===== src/rtl/hamming_encoder_stream.sv =====
// Streaming SECDED encoder: 11-bit words -> 16-bit extended Hamming(15,11) codewords,
// buffered in a small output FIFO. Define HAMMING_ERR_INJECT_EN to add error injection.
module hamming_encoder_stream #(
  parameter int FIFO_DEPTH = 2,
  parameter int CNT_W      = 16
) (
  input  logic             clk,
  input  logic             rst,
  input  logic             in_valid,
  output logic             in_ready,
  input  logic [10:0]      data_in,
  output logic             out_valid,
  input  logic             out_ready,
  output logic [15:0]      out_codeword,
  output logic [CNT_W-1:0] words_encoded
`ifdef HAMMING_ERR_INJECT_EN
  ,
  input  logic             err_inj_en,
  input  logic [15:0]      err_inj_mask,
  output logic [CNT_W-1:0] err_inj_count
`endif
);

  localparam int DATA_W = 11;
  localparam int CW_W   = 16;
  localparam int PTR_W  = (FIFO_DEPTH > 1) ? $clog2(FIFO_DEPTH) : 1;
  localparam int OCC_W  = PTR_W + 1;

  // Data bits occupy the non-power-of-two positions; each parity bit covers the
  // positions whose index has the matching bit set, pos 0 closes overall parity.
  function automatic logic [CW_W-1:0] encode(input logic [DATA_W-1:0] d);
    logic [CW_W-1:0] cw;
    cw    = {d[10:4], 1'b0, d[3:1], 1'b0, d[0], 3'b000};
    cw[1] = ^(cw & 16'hAAA8);
    cw[2] = ^(cw & 16'hCCC8);
    cw[4] = ^(cw & 16'hF0E0);
    cw[8] = ^(cw & 16'hFE00);
    cw[0] = ^cw[15:1];
    return cw;
  endfunction

  logic [CW_W-1:0]  cw_p0;
  logic [CW_W-1:0]  fifo_mem [FIFO_DEPTH];
  logic [PTR_W-1:0] wr_ptr;
  logic [PTR_W-1:0] rd_ptr;
  logic [OCC_W-1:0] occupancy;
  logic [CW_W-1:0]  last_pop_q;
  logic [CNT_W-1:0] word_cnt;
  logic             accept;
  logic             pop;

  // Stage p0: combinational encode of the presented word
  always_comb begin
    cw_p0 = encode(data_in);
`ifdef HAMMING_ERR_INJECT_EN
    if (err_inj_en) begin
      cw_p0 = cw_p0 ^ err_inj_mask;
    end
`endif
  end

  assign in_ready  = (occupancy < OCC_W'(FIFO_DEPTH)) & ~rst;
  assign out_valid = (occupancy != '0);
  assign accept    = in_valid & in_ready;
  assign pop       = out_valid & out_ready;

  // Stage p1: FIFO storage and control
  always_ff @(posedge clk) begin
    if (rst) begin
      wr_ptr    <= '0;
      rd_ptr    <= '0;
      occupancy <= '0;
      word_cnt  <= '0;
    end else begin
      if (accept) begin
        wr_ptr   <= wr_ptr + PTR_W'(1);
        word_cnt <= word_cnt + CNT_W'(1);
      end
      if (pop) begin
        rd_ptr <= rd_ptr + PTR_W'(1);
      end
      case ({accept, pop})
        2'b10:   occupancy <= occupancy + OCC_W'(1);
        2'b01:   occupancy <= occupancy - OCC_W'(1);
        default: occupancy <= occupancy;
      endcase
    end
  end

  always_ff @(posedge clk) begin
    if (accept) begin
      fifo_mem[wr_ptr] <= cw_p0;
    end
  end

  // Keeps the output defined (zero after reset, last popped word otherwise) while empty
  always_ff @(posedge clk) begin
    if (rst) begin
      last_pop_q <= '0;
    end else if (pop) begin
      last_pop_q <= fifo_mem[rd_ptr];
    end
  end

  assign out_codeword  = out_valid ? fifo_mem[rd_ptr] : last_pop_q;
  assign words_encoded = word_cnt;

`ifdef HAMMING_ERR_INJECT_EN
  logic [CNT_W-1:0] inj_cnt;

  always_ff @(posedge clk) begin
    if (rst) begin
      inj_cnt <= '0;
    end else if (accept && err_inj_en) begin
      inj_cnt <= inj_cnt + CNT_W'(1);
    end
  end

  assign err_inj_count = inj_cnt;
`endif

endmodule


===== config.mk =====
export PLATFORM = ihp-sg13g2
export DESIGN_NAME = hamming_encoder_stream
export DESIGN_NICKNAME = d
export VERILOG_FILES = /design/src/rtl/hamming_encoder_stream.sv
export SDC_FILE = /design/constraint.sdc
export NUM_CORES = 1
export LEC_CHECK = 0
export ABC_CLOCK_PERIOD_IN_PS = 1200
export BUFFER_PORTS_ARGS = -buffer_cell sg13g2_buf_1
export CAP_MARGIN = 20
export CORE_ASPECT_RATIO = 1.2
export CORE_MARGIN = 20
export CORE_UTILIZATION = 52
export CTS_CLUSTER_DIAMETER = 50
export DETAILED_ROUTE_END_ITERATION = 16
export PLACE_DENSITY = 0.89
export SLEW_MARGIN = 10
export SYNTH_ARGS = -nofsm -noshare
export SYNTH_HDL_FRONTEND = slang
export SYNTH_SLANG_ARGS = --single-unit

===== constraint.sdc =====
create_clock -name clk -period 1.2 [get_ports clk]
set_input_delay 0.06 -clock clk [delete_from_list [all_inputs] [get_ports clk]]
set_output_delay 0.06 -clock clk [all_outputs]
set_load 0.01 [all_outputs]

==> flow_summary.toml, run 1 <==
[outcome]
status = "finished with violations"
violations = "fanout limit"

[layout]
syn_to_final_growth_pct = 27.1
mostFrequentLayoutCells = "69 x tiehi, 66 x dfrbpq_1, 65 x mux2_1"
fillerInstances = 506
num-nets-final = 475
seqCellArea_mm2 = 0.00339
drive_above_1_share_pct = 8.96
antenna_cells = 0
multi_input_area_mm2 = 0.00265
final_area_mm2 = 0.00787
final_common_cell = "tiehi"

[yosys]
yosysSeqAreaShare_pct = 54.6
ys_types = 26
synth_area_mm2 = 0.00619
yosysWarnings = 1
avgSynthCellArea_um2 = 20.6
synth_seq_cells = 69
netlist_instances = 301

[die]
num_io_pins = 49
dieArea_mm2 = 0.0223
core_area_mm2 = 0.0113
placementRows = 30
taps = 0
start_util_pct = 54.9
die_height_um = 160
die_w_um = 140

[pwr]
p_sw_mw = 1.18
combinationalPowerShare_pct = 14.3
pwr-share-clk_pct = 26.0
ir_drop_uv = 4430
p_per_area_mw_per_mm2 = 815
power_frac_seq_pct = 59.7
p_leak_nw = 265
p_sw_share_pct = 18.4
intPower_mw = 5.23

[setup_path]
path_max_fanout = 8
crit_end = "out_codeword[12]"
reg2reg_from = "occupancy[1]"
required_ps = 1140
r2r_cells = 7
worstSetupPathType = "flip-flop to output pin"
start_kind = "flip-flop"
regToRegSetupSlack_ps = 60
crit_arrival_ps = 1090
reg2reg_to = "words_encoded[14]"
worst_setup_path_end_kind = "output pin"

[timing]
drv_fanout = 1
period_minus_slack_ps = 1150
max_freq_ghz = 0.867
setup_viol = 0
relSlewSlack_pct = 90.1
fin_worst_skew_ps = 3.10
fin_crit_sh_pct = 96.1
final-hold-violation-count = 0
holdWs_ps = 8.97
drv_slew = 0
worstMarginPinSlew_ps = 249
rsz0062_at_grt = "true"

[drt]
drt_iter0_markers = 106
viasPerCell = 5.18
drc = 0
wl_um = 10800
vias = 2431
wire_per_inst_um = 22.9
first_pass_iters = 4
ant_nets = 0

[global_route]
grt_max_degree = 17
antenna_found_initial = 0
track_usage_pct = 6.81
overflow = 0
grt_pass1_wl_um = 16800
grt_pass1_vias = 2561

[hold_path]
hold_path_class = "primary input to flip-flop"

[place]
io_buffers = 48
place_area_mm2 = 0.00707
gp_congestion = 0.497
dp_hpwl_um = 8210

[clocking]
cts_sinks = 69
clock_latency_ps = 330
clockBufferDepth = 2
cts.clk_slew.worst_paths_ps = 30
cts_root_buffer = "buf_4"
cts_tree = "built"
cts_max_level = 4
numCtsBuffers = 17

[job]
max-cap-violations = 0
how the worst min path moves through the flow:
stage | start | end | cells after the start
final | data_in[9] | fifo_mem[0][14] | 2
after global routing | data_in[9] | fifo_mem[0][14] | 2
after CTS | data_in[9] | fifo_mem[0][14] | 2
after detailed placement | data_in[1] | fifo_mem[0][5] | 2
after global placement | data_in[7] | fifo_mem[1][12] | 2
after floorplan | in_valid | occupancy[1] | 2
worst max-delay path, stage by stage, from the launching register on:
cell and delay (ps):
dfrbpq_2 220, buf_8 100, mux2_1 200, mux2_1 150, buf_1 100
synth_stat cells, drive strengths merged:
| master | instances | area [um2] |
|---|---|---|
| nand3b | 1 | 12.7 |
| inv | 5 | 27.2 |
| buf | 16 | 138 |
| tiehi | 1 | 7.26 |
| a21o | 1 | 12.7 |
| nand4 | 3 | 32.7 |
| a22oi | 1 | 10.8 |
| nor3 | 19 | 172 |
| dfrbpq | 69 | 3380 |
| and2 | 2 | 18.1 |
| xor2 | 9 | 131 |
| nand3 | 5 | 45.4 |
| nand2 | 6 | 43.5 |
| nor4 | 2 | 43.5 |
| a21oi | 3 | 27.2 |
| nor2b | 7 | 70.8 |
| xnor2 | 27 | 392 |
| nor2 | 55 | 399 |
| mux2 | 65 | 1180 |
| nand2b | 1 | 9.07 |
| and3 | 1 | 12.7 |
| and4 | 1 | 14.5 |
| o21ai | 1 | 9.07 |
cell families (layout without fill, tap and decap cells):
logic type                Yosys count  after routing  synth area share [%]
and+or+nand+nor                   103            103                  14.1
DFF                                69             69                  54.6
muxes                              65             65                  19.1
xor gates and xnor gates           36             36                  8.44
buffers and inverters              21            121                  2.67
AOI/OAI and AO/OA                   6              6                 0.967
other                               1             69                 0.117
power by group through the flow:
stage          combinational (mW)  sequential (mW)  clock, mW
2_1_floorplan               0.657             3.79          0
3_3_place_gp                0.828             3.83          0
3_5_place_dp                0.850             3.86          0
4_1_cts                     0.896             3.83       1.68
5_1_grt                      1.00             3.87       1.79
6_report                    0.919             3.83       1.67
cell type report:
type	instances	share of cell area (%)
multi-input combinational	210	33.7
timing repair buffer	88	10.8
clock inverter	11	0.761
tie	69	6.37
sequential	69	43.0
clock buffer	17	4.98
inverter	5	0.346
metrics by stage:
stage	setup WS (ps)	utilization (%)	cells	TNS (ps)	total power, mW
after floorplan	68.1	-	369	0	4.45
after global placement	93.4	62.8	425	0	4.66
after detailed placement	27.3	62.8	425	0	4.71
after CTS	14.7	68.8	464	0	6.41
after global routing	-44.3	69.8	469	-122	6.66
final	47.3	69.8	469	0	6.41
flip-flops by register name, indices dropped and copies added, names as in the netlist, named ones only:
| name | flops |
|---|---|
| last_pop_q | 16 |
| rd_ptr | 1 |
| occupancy | 2 |
| fifo_mem | 32 |
| words_encoded | 16 |
| wr_ptr | 1 |
repair_timing:
action,CTS,global route
resized for setup,12,14
hold buffers,10,0
setup buffers,1,5
pin swaps,1,3
setup endpoints to repair,15,23
hold endpoints to repair,20,0
layer usage:
layer   wire length (um)  up-vias  part of all wire, %  GRT usage (%)
Metal5                 0        -                    0              0
Metal4               179        0                  1.7              0
Metal3              3900       33                   36           8.97
Metal2              6680     1071                   62           19.5
Metal1                 -     1327                    -              -
Power figures use the tool's default switching activity.
==> run 2: changes to the inputs <==
--- a/config.mk
+++ b/config.mk
@@ -13,7 +13,7 @@
 export CORE_UTILIZATION = 52
 export CTS_CLUSTER_DIAMETER = 50
 export DETAILED_ROUTE_END_ITERATION = 16
-export PLACE_DENSITY = 0.89
+export PLACE_DENSITY = 0.78
 export SLEW_MARGIN = 10
 export SYNTH_ARGS = -nofsm -noshare
 export SYNTH_HDL_FRONTEND = slang
==> constraint.sdc (replaced) <==
create_clock -name clk -period 1.2 [get_ports clk]
set_input_delay 0.18 -clock clk [delete_from_list [all_inputs] [get_ports clk]]
set_output_delay 0.18 -clock clk [all_outputs]
set_load 0.01 [all_outputs]
==> flow_summary.toml, run 2 (synthesized netlist as in run 1, its figures left out) <==
[global_route]
grt_pass1_vias = 2520
metal3_usage_pct = 8.92
grt_max_degree = 17
antenna_found_initial = 0
top_usage_layer = "Metal2"
grt_pass1_wl_um = 16400
use_metal2_pct = 18.8
overflow = 0
use_metal4_pct = 0.289
track_usage_pct = 6.68

[drt]
wl_metal4_um = 381
vias = 2543
ant_nets = 0
routed-wl-metal3_um = 4060
metal2Wirelength_um = 6360
first_pass_iters = 4
drc = 0
wl_um = 10800
viasPerCell = 5.29
wire_per_inst_um = 22.5
drt_iter0_markers = 114

[setup_path]
worst_setup_path_end_kind = "output pin"
path_max_fanout = 4
crit_slowest_cell = "dfrbpq_2"
critical_path_buf_inv_count = 3
start_kind = "flip-flop"
crit_arrival_ps = 1080
cp_slowest_stage_delay_ps = 190
cp_cell_sequence = "nor2_2, buf_2, buf_8, mux2_1, buf_2"
required_ps = 1020
reg2reg_to = "last_pop_q[5]"
crit_top_cell = "buf_2"
regToRegSetupSlack_ps = 40
r2r_cells = 9
worstSetupPathType = "flip-flop to output pin"
reg2reg_from = "occupancy[1]"
crit_family = "buffers and inverters"

[layout]
final_common_cell = "tiehi"
num-nets-final = 487
drive_above_1_share_pct = 13.1
mostFrequentLayoutCells = "69 x tiehi, 68 x buf_1, 65 x dfrbpq_1"
final_area_mm2 = 0.00795
largest_register_ffs = 32
antenna_cells = 0
regMostFlops = "fifo_mem"
seqCellArea_mm2 = 0.00339
syn_to_final_growth_pct = 28.4
fillerInstances = 507
multi_input_area_mm2 = 0.00266

[hold_path]
hold_path_class = "primary input to flip-flop"
whs_path_depth = 2
min-delay-start = "rst"
holdPathEnd = "words_encoded[8]"

[clocking]
cts_tree = "built"
hold_buffers = 0
clock_latency_ps = 330
cts.clk_slew.worst_paths_ps = 30
numCtsBuffers = 17
clockBufferDepth = 2
cts_root_buffer = "buf_4"
cts_sinks = 69
cts_max_level = 4

[die]
dieArea_mm2 = 0.0223
die_height_um = 160
num_io_pins = 49
core_area_mm2 = 0.0113
taps = 0
die_w_um = 140
start_util_pct = 54.9
placementRows = 30

[timing]
worst_slack_ps = -63.3
rsz0062_at_grt = "true"
final-hold-violation-count = 0
fin_crit_sh_pct = 105
fin_worst_skew_ps = 2.95
setup_viol = 17
relSlewSlack_pct = 91.3
worstMarginPinSlew_ps = 219
period_minus_slack_ps = 1260
max_freq_ghz = 0.792
drv_fanout = 1
drv_slew = 0
setup_tns_ps = -688

[pwr]
p_per_area_mw_per_mm2 = 819
p_leak_nw = 259
ir_drop_uv = 6380

[place]
io_buffers = 48
dp_hpwl_um = 7920
preCtsSetupSlack_ps = -18.4
place_area_mm2 = 0.00715
gp_congestion = 0.489

[job]
max-cap-violations = 0

[outcome]
status = "finished with violations"
violations = "fanout limit, setup timing"
run 2: changes by cell type in the layout (fill, tap and decap cells not counted), sizes merged:
cell         previous run  this run
buf                    95       117
dlygate4sd3            10         0
run 2: how the worst max path moves through the flow:
| stage | startpoint | depth (start not counted) | to |
|---|---|---|---|
| 6_report | occupancy[1] | 5 | out_codeword[6] |
| 5_1_grt | occupancy[1] | 5 | out_codeword[6] |
| 4_1_cts | flip-flop | 4 | out_codeword[5] |
| 3_5_place_dp | in_valid | 6 | words_encoded[15] |
| 3_3_place_gp | in_valid | 6 | words_encoded[15] |
| 2_1_floorplan | words_encoded[0] | 5 | words_encoded[15] |
run 2: metrics by stage:
step | utilization, % | hold WS (ps) | power (mW) | instances
global placement | 63.5 | 300 | 4.69 | 428
CTS | 69.3 | 31.1 | 6.50 | 467
global route | 70.5 | 39.2 | 6.75 | 481
detailed placement | 63.5 | 305 | 4.73 | 428
floorplan | - | 290 | 4.45 | 369
finish | 70.5 | 46.7 | 6.51 | 481
run 2: layout make-up:
type	count	area share [%]
clock buffers	17	4.93
clock inverters	11	0.754
inverters	5	0.365
multi-input cells	210	33.5
flip-flops and latches	69	42.6
tie cells	69	6.30
repair buffers	100	11.6
run 2: metal layers:
metal   share of wire [%]  vias to the layer above
Metal1                  -                     1352
Metal2                 59                     1131
Metal3                 38                       60
Metal4                3.5                        0
Metal5                  0                        -
run 2: worst register-to-register path: cells and delay by family (launching register included):
kind / cells / stage delay, ps
buf+inv: 5 / 480
flops: 1 / 190
simple gates: 4 / 350
run 2: report_power, final:
part	internal, mW	switching, mW
clock	1.03	0.653
combinational	0.579	0.427
sequential	3.67	0.145
run 2: repair_timing:
item | in CTS | in global routing
gates resized for setup | 28 | 10
endpoints found under the hold margin | 0 | 0
setup buffers | 11 | 14
setup endpoints to repair | 16 | 39
pin swaps | 2 | 3
==> run 3: changes to the inputs <==
--- a/config.mk
+++ b/config.mk
@@ -5,15 +5,15 @@
 export SDC_FILE = /design/constraint.sdc
 export NUM_CORES = 1
 export LEC_CHECK = 0
-export ABC_CLOCK_PERIOD_IN_PS = 1200
+export ABC_CLOCK_PERIOD_IN_PS = 1300
 export BUFFER_PORTS_ARGS = -buffer_cell sg13g2_buf_1
 export CAP_MARGIN = 20
 export CORE_ASPECT_RATIO = 1.2
 export CORE_MARGIN = 20
-export CORE_UTILIZATION = 52
+export CORE_UTILIZATION = 57
 export CTS_CLUSTER_DIAMETER = 50
 export DETAILED_ROUTE_END_ITERATION = 16
-export PLACE_DENSITY = 0.78
+export PLACE_DENSITY_LB_ADDON = 0.08
 export SLEW_MARGIN = 10
 export SYNTH_ARGS = -nofsm -noshare
 export SYNTH_HDL_FRONTEND = slang
==> constraint.sdc (replaced) <==
create_clock -name clk -period 1.3 [get_ports clk]
set_input_delay 0.195 -clock clk [delete_from_list [all_inputs] [get_ports clk]]
set_output_delay 0.195 -clock clk [all_outputs]
set_load 0.01 [all_outputs]
==> flow_summary.toml, run 3 (synthesized netlist as in run 1, its figures left out) <==
[clocking]
cts.clk_slew.worst_paths_ps = 30
clockBufferDepth = 2
cts_max_level = 4
clock_latency_ps = 330
numCtsBuffers = 17
cts_tree = "built"
cts_sinks = 69
cts_root_buffer = "buf_4"
hold_buffers = 0

[drt]
viasPerCell = 5.13
wl_metal4_um = 127
metal2Wirelength_um = 5640
wl_um = 9880
routed-wl-metal3_um = 4110
drt_iter0_markers = 89
ant_nets = 0
vias = 2395
drc = 0
wire_per_inst_um = 21.2
first_pass_iters = 4

[timing]
worstMarginPinSlew_ps = 286
final-hold-violation-count = 0
max_freq_ghz = 0.805
relSlewSlack_pct = 88.6
drv_fanout = 1
fin_worst_skew_ps = 4.71
period_minus_slack_ps = 1240
setup_viol = 0
setup_tns_ps = 0
rsz0062_at_grt = "true"
drv_slew = 0
fin_crit_sh_pct = 95.5
holdWs_ps = 97.7

[layout]
post-route-util_pct = 74.9
syn_to_final_growth_pct = 25.4
final_common_cell = "tiehi"
drive_above_1_share_pct = 10.3
mostFrequentLayoutCells = "69 x tiehi, 66 x dfrbpq_1, 65 x buf_1"
regMostFlops = "fifo_mem"
final_cells = 467
antenna_cells = 0
largest_register_ffs = 32
num-nets-final = 473

[die]
die_w_um = 135
taps = 0
core_area_mm2 = 0.0104
start_util_pct = 59.7
dieArea_mm2 = 0.0208
num_io_pins = 49
placementRows = 29
die_height_um = 154

[setup_path]
worstSetupPathType = "flip-flop to output pin"
start_kind = "flip-flop"
cp_slowest_stage_delay_ps = 190
cp_cell_sequence = "nor2_2, buf_8, buf_1, mux2_1, buf_2"
crit_arrival_ps = 1050
crit_slowest_cell = "dfrbpq_2"
worst_setup_path_end_kind = "output pin"
r2r_cells = 8
required_ps = 1110
path_max_fanout = 3

[hold_path]
whs_path_depth = 2
hold_path_class = "primary input to flip-flop"

[global_route]
grt_pass1_wl_um = 15700
antenna_found_initial = 0
grt_pass1_vias = 2622
grt_max_degree = 17
track_usage_pct = 6.89
overflow = 0

[place]
dp_hpwl_um = 7430
io_buffers = 48
dpl.cell_count = 429
gp_congestion = 0.498

[pwr]
p_total_mw = 5.91
p_leak_nw = 211
ir_drop_uv = 4690
p_per_area_mw_per_mm2 = 762

[job]
max-cap-violations = 0

[outcome]
violations = "fanout limit"
status = "finished with violations"
## run 3: cell count changes in the layout (fill, tap and decap cells not counted), moves of 2 or more
cell    previous run  this run
buf_8             22        19
buf_2             23        15
nor3_1            17        19
nor3_2             2         0
buf_1             68        65
## run 3: per-stage QoR
step / worst slack (ps) / instance area, um2
after detailed placement: 72.6 / 7110
after CTS: -8.87 / 7640
after global routing: -20.7 / 7760
after floorplan: 168 / 6680
after global placement: 99.8 / 7110
final: 58.0 / 7760
## run 3: area by class of cell
class	count	area, um2
repair buffers	86	753
clock buffers	17	392
inverters	5	27.2
clock inverters	11	59.9
tie cells	69	501
fillers	449	2600
multi-input cells	210	2640
flip-flops and latches	69	3390
## run 3: path summary, 6_finish.rpt
kind	end	startpoint	slack, ps
min reg2reg	last_pop_q[15]	last_pop_q[15]	310
max	out_codeword[15]	occupancy[1]	60
max reg2reg	words_encoded[7]	occupancy[1]	140
min	fifo_mem[0][12]	data_in[7]	100
## run 3: what timing repair did
| action | 4_1_cts | 5_1_grt |
|---|---|---|
| gates cloned | 0 | 0 |
| setup endpoints to repair | 16 | 19 |
| gates resized for setup | 10 | 18 |
| endpoints found under the hold margin | 0 | 0 |
| pin swaps | 1 | 3 |
| setup buffers | 3 | 7 |
## run 3: power by group
part | switching, mW | total [mW] | internal (mW)
Combinational | 0.361 | 0.855 | 0.494
Sequential | 0.133 | 3.52 | 3.39
Clock | 0.584 | 1.54 | 0.951
## run 3: critical path: cells and delay by family (launching register included)
kind,cells,cell delay [ps]
buffers and inverters,3,260
muxes,1,160
DFF,1,190
and+or+nand+nor,1,100
## run 3: routing by layer
layer	share of wire, %	GRT usage [%]
Metal2	57	17.6
Metal3	42	10.5
Metal4	1.3	0.246
Metal5	0	0
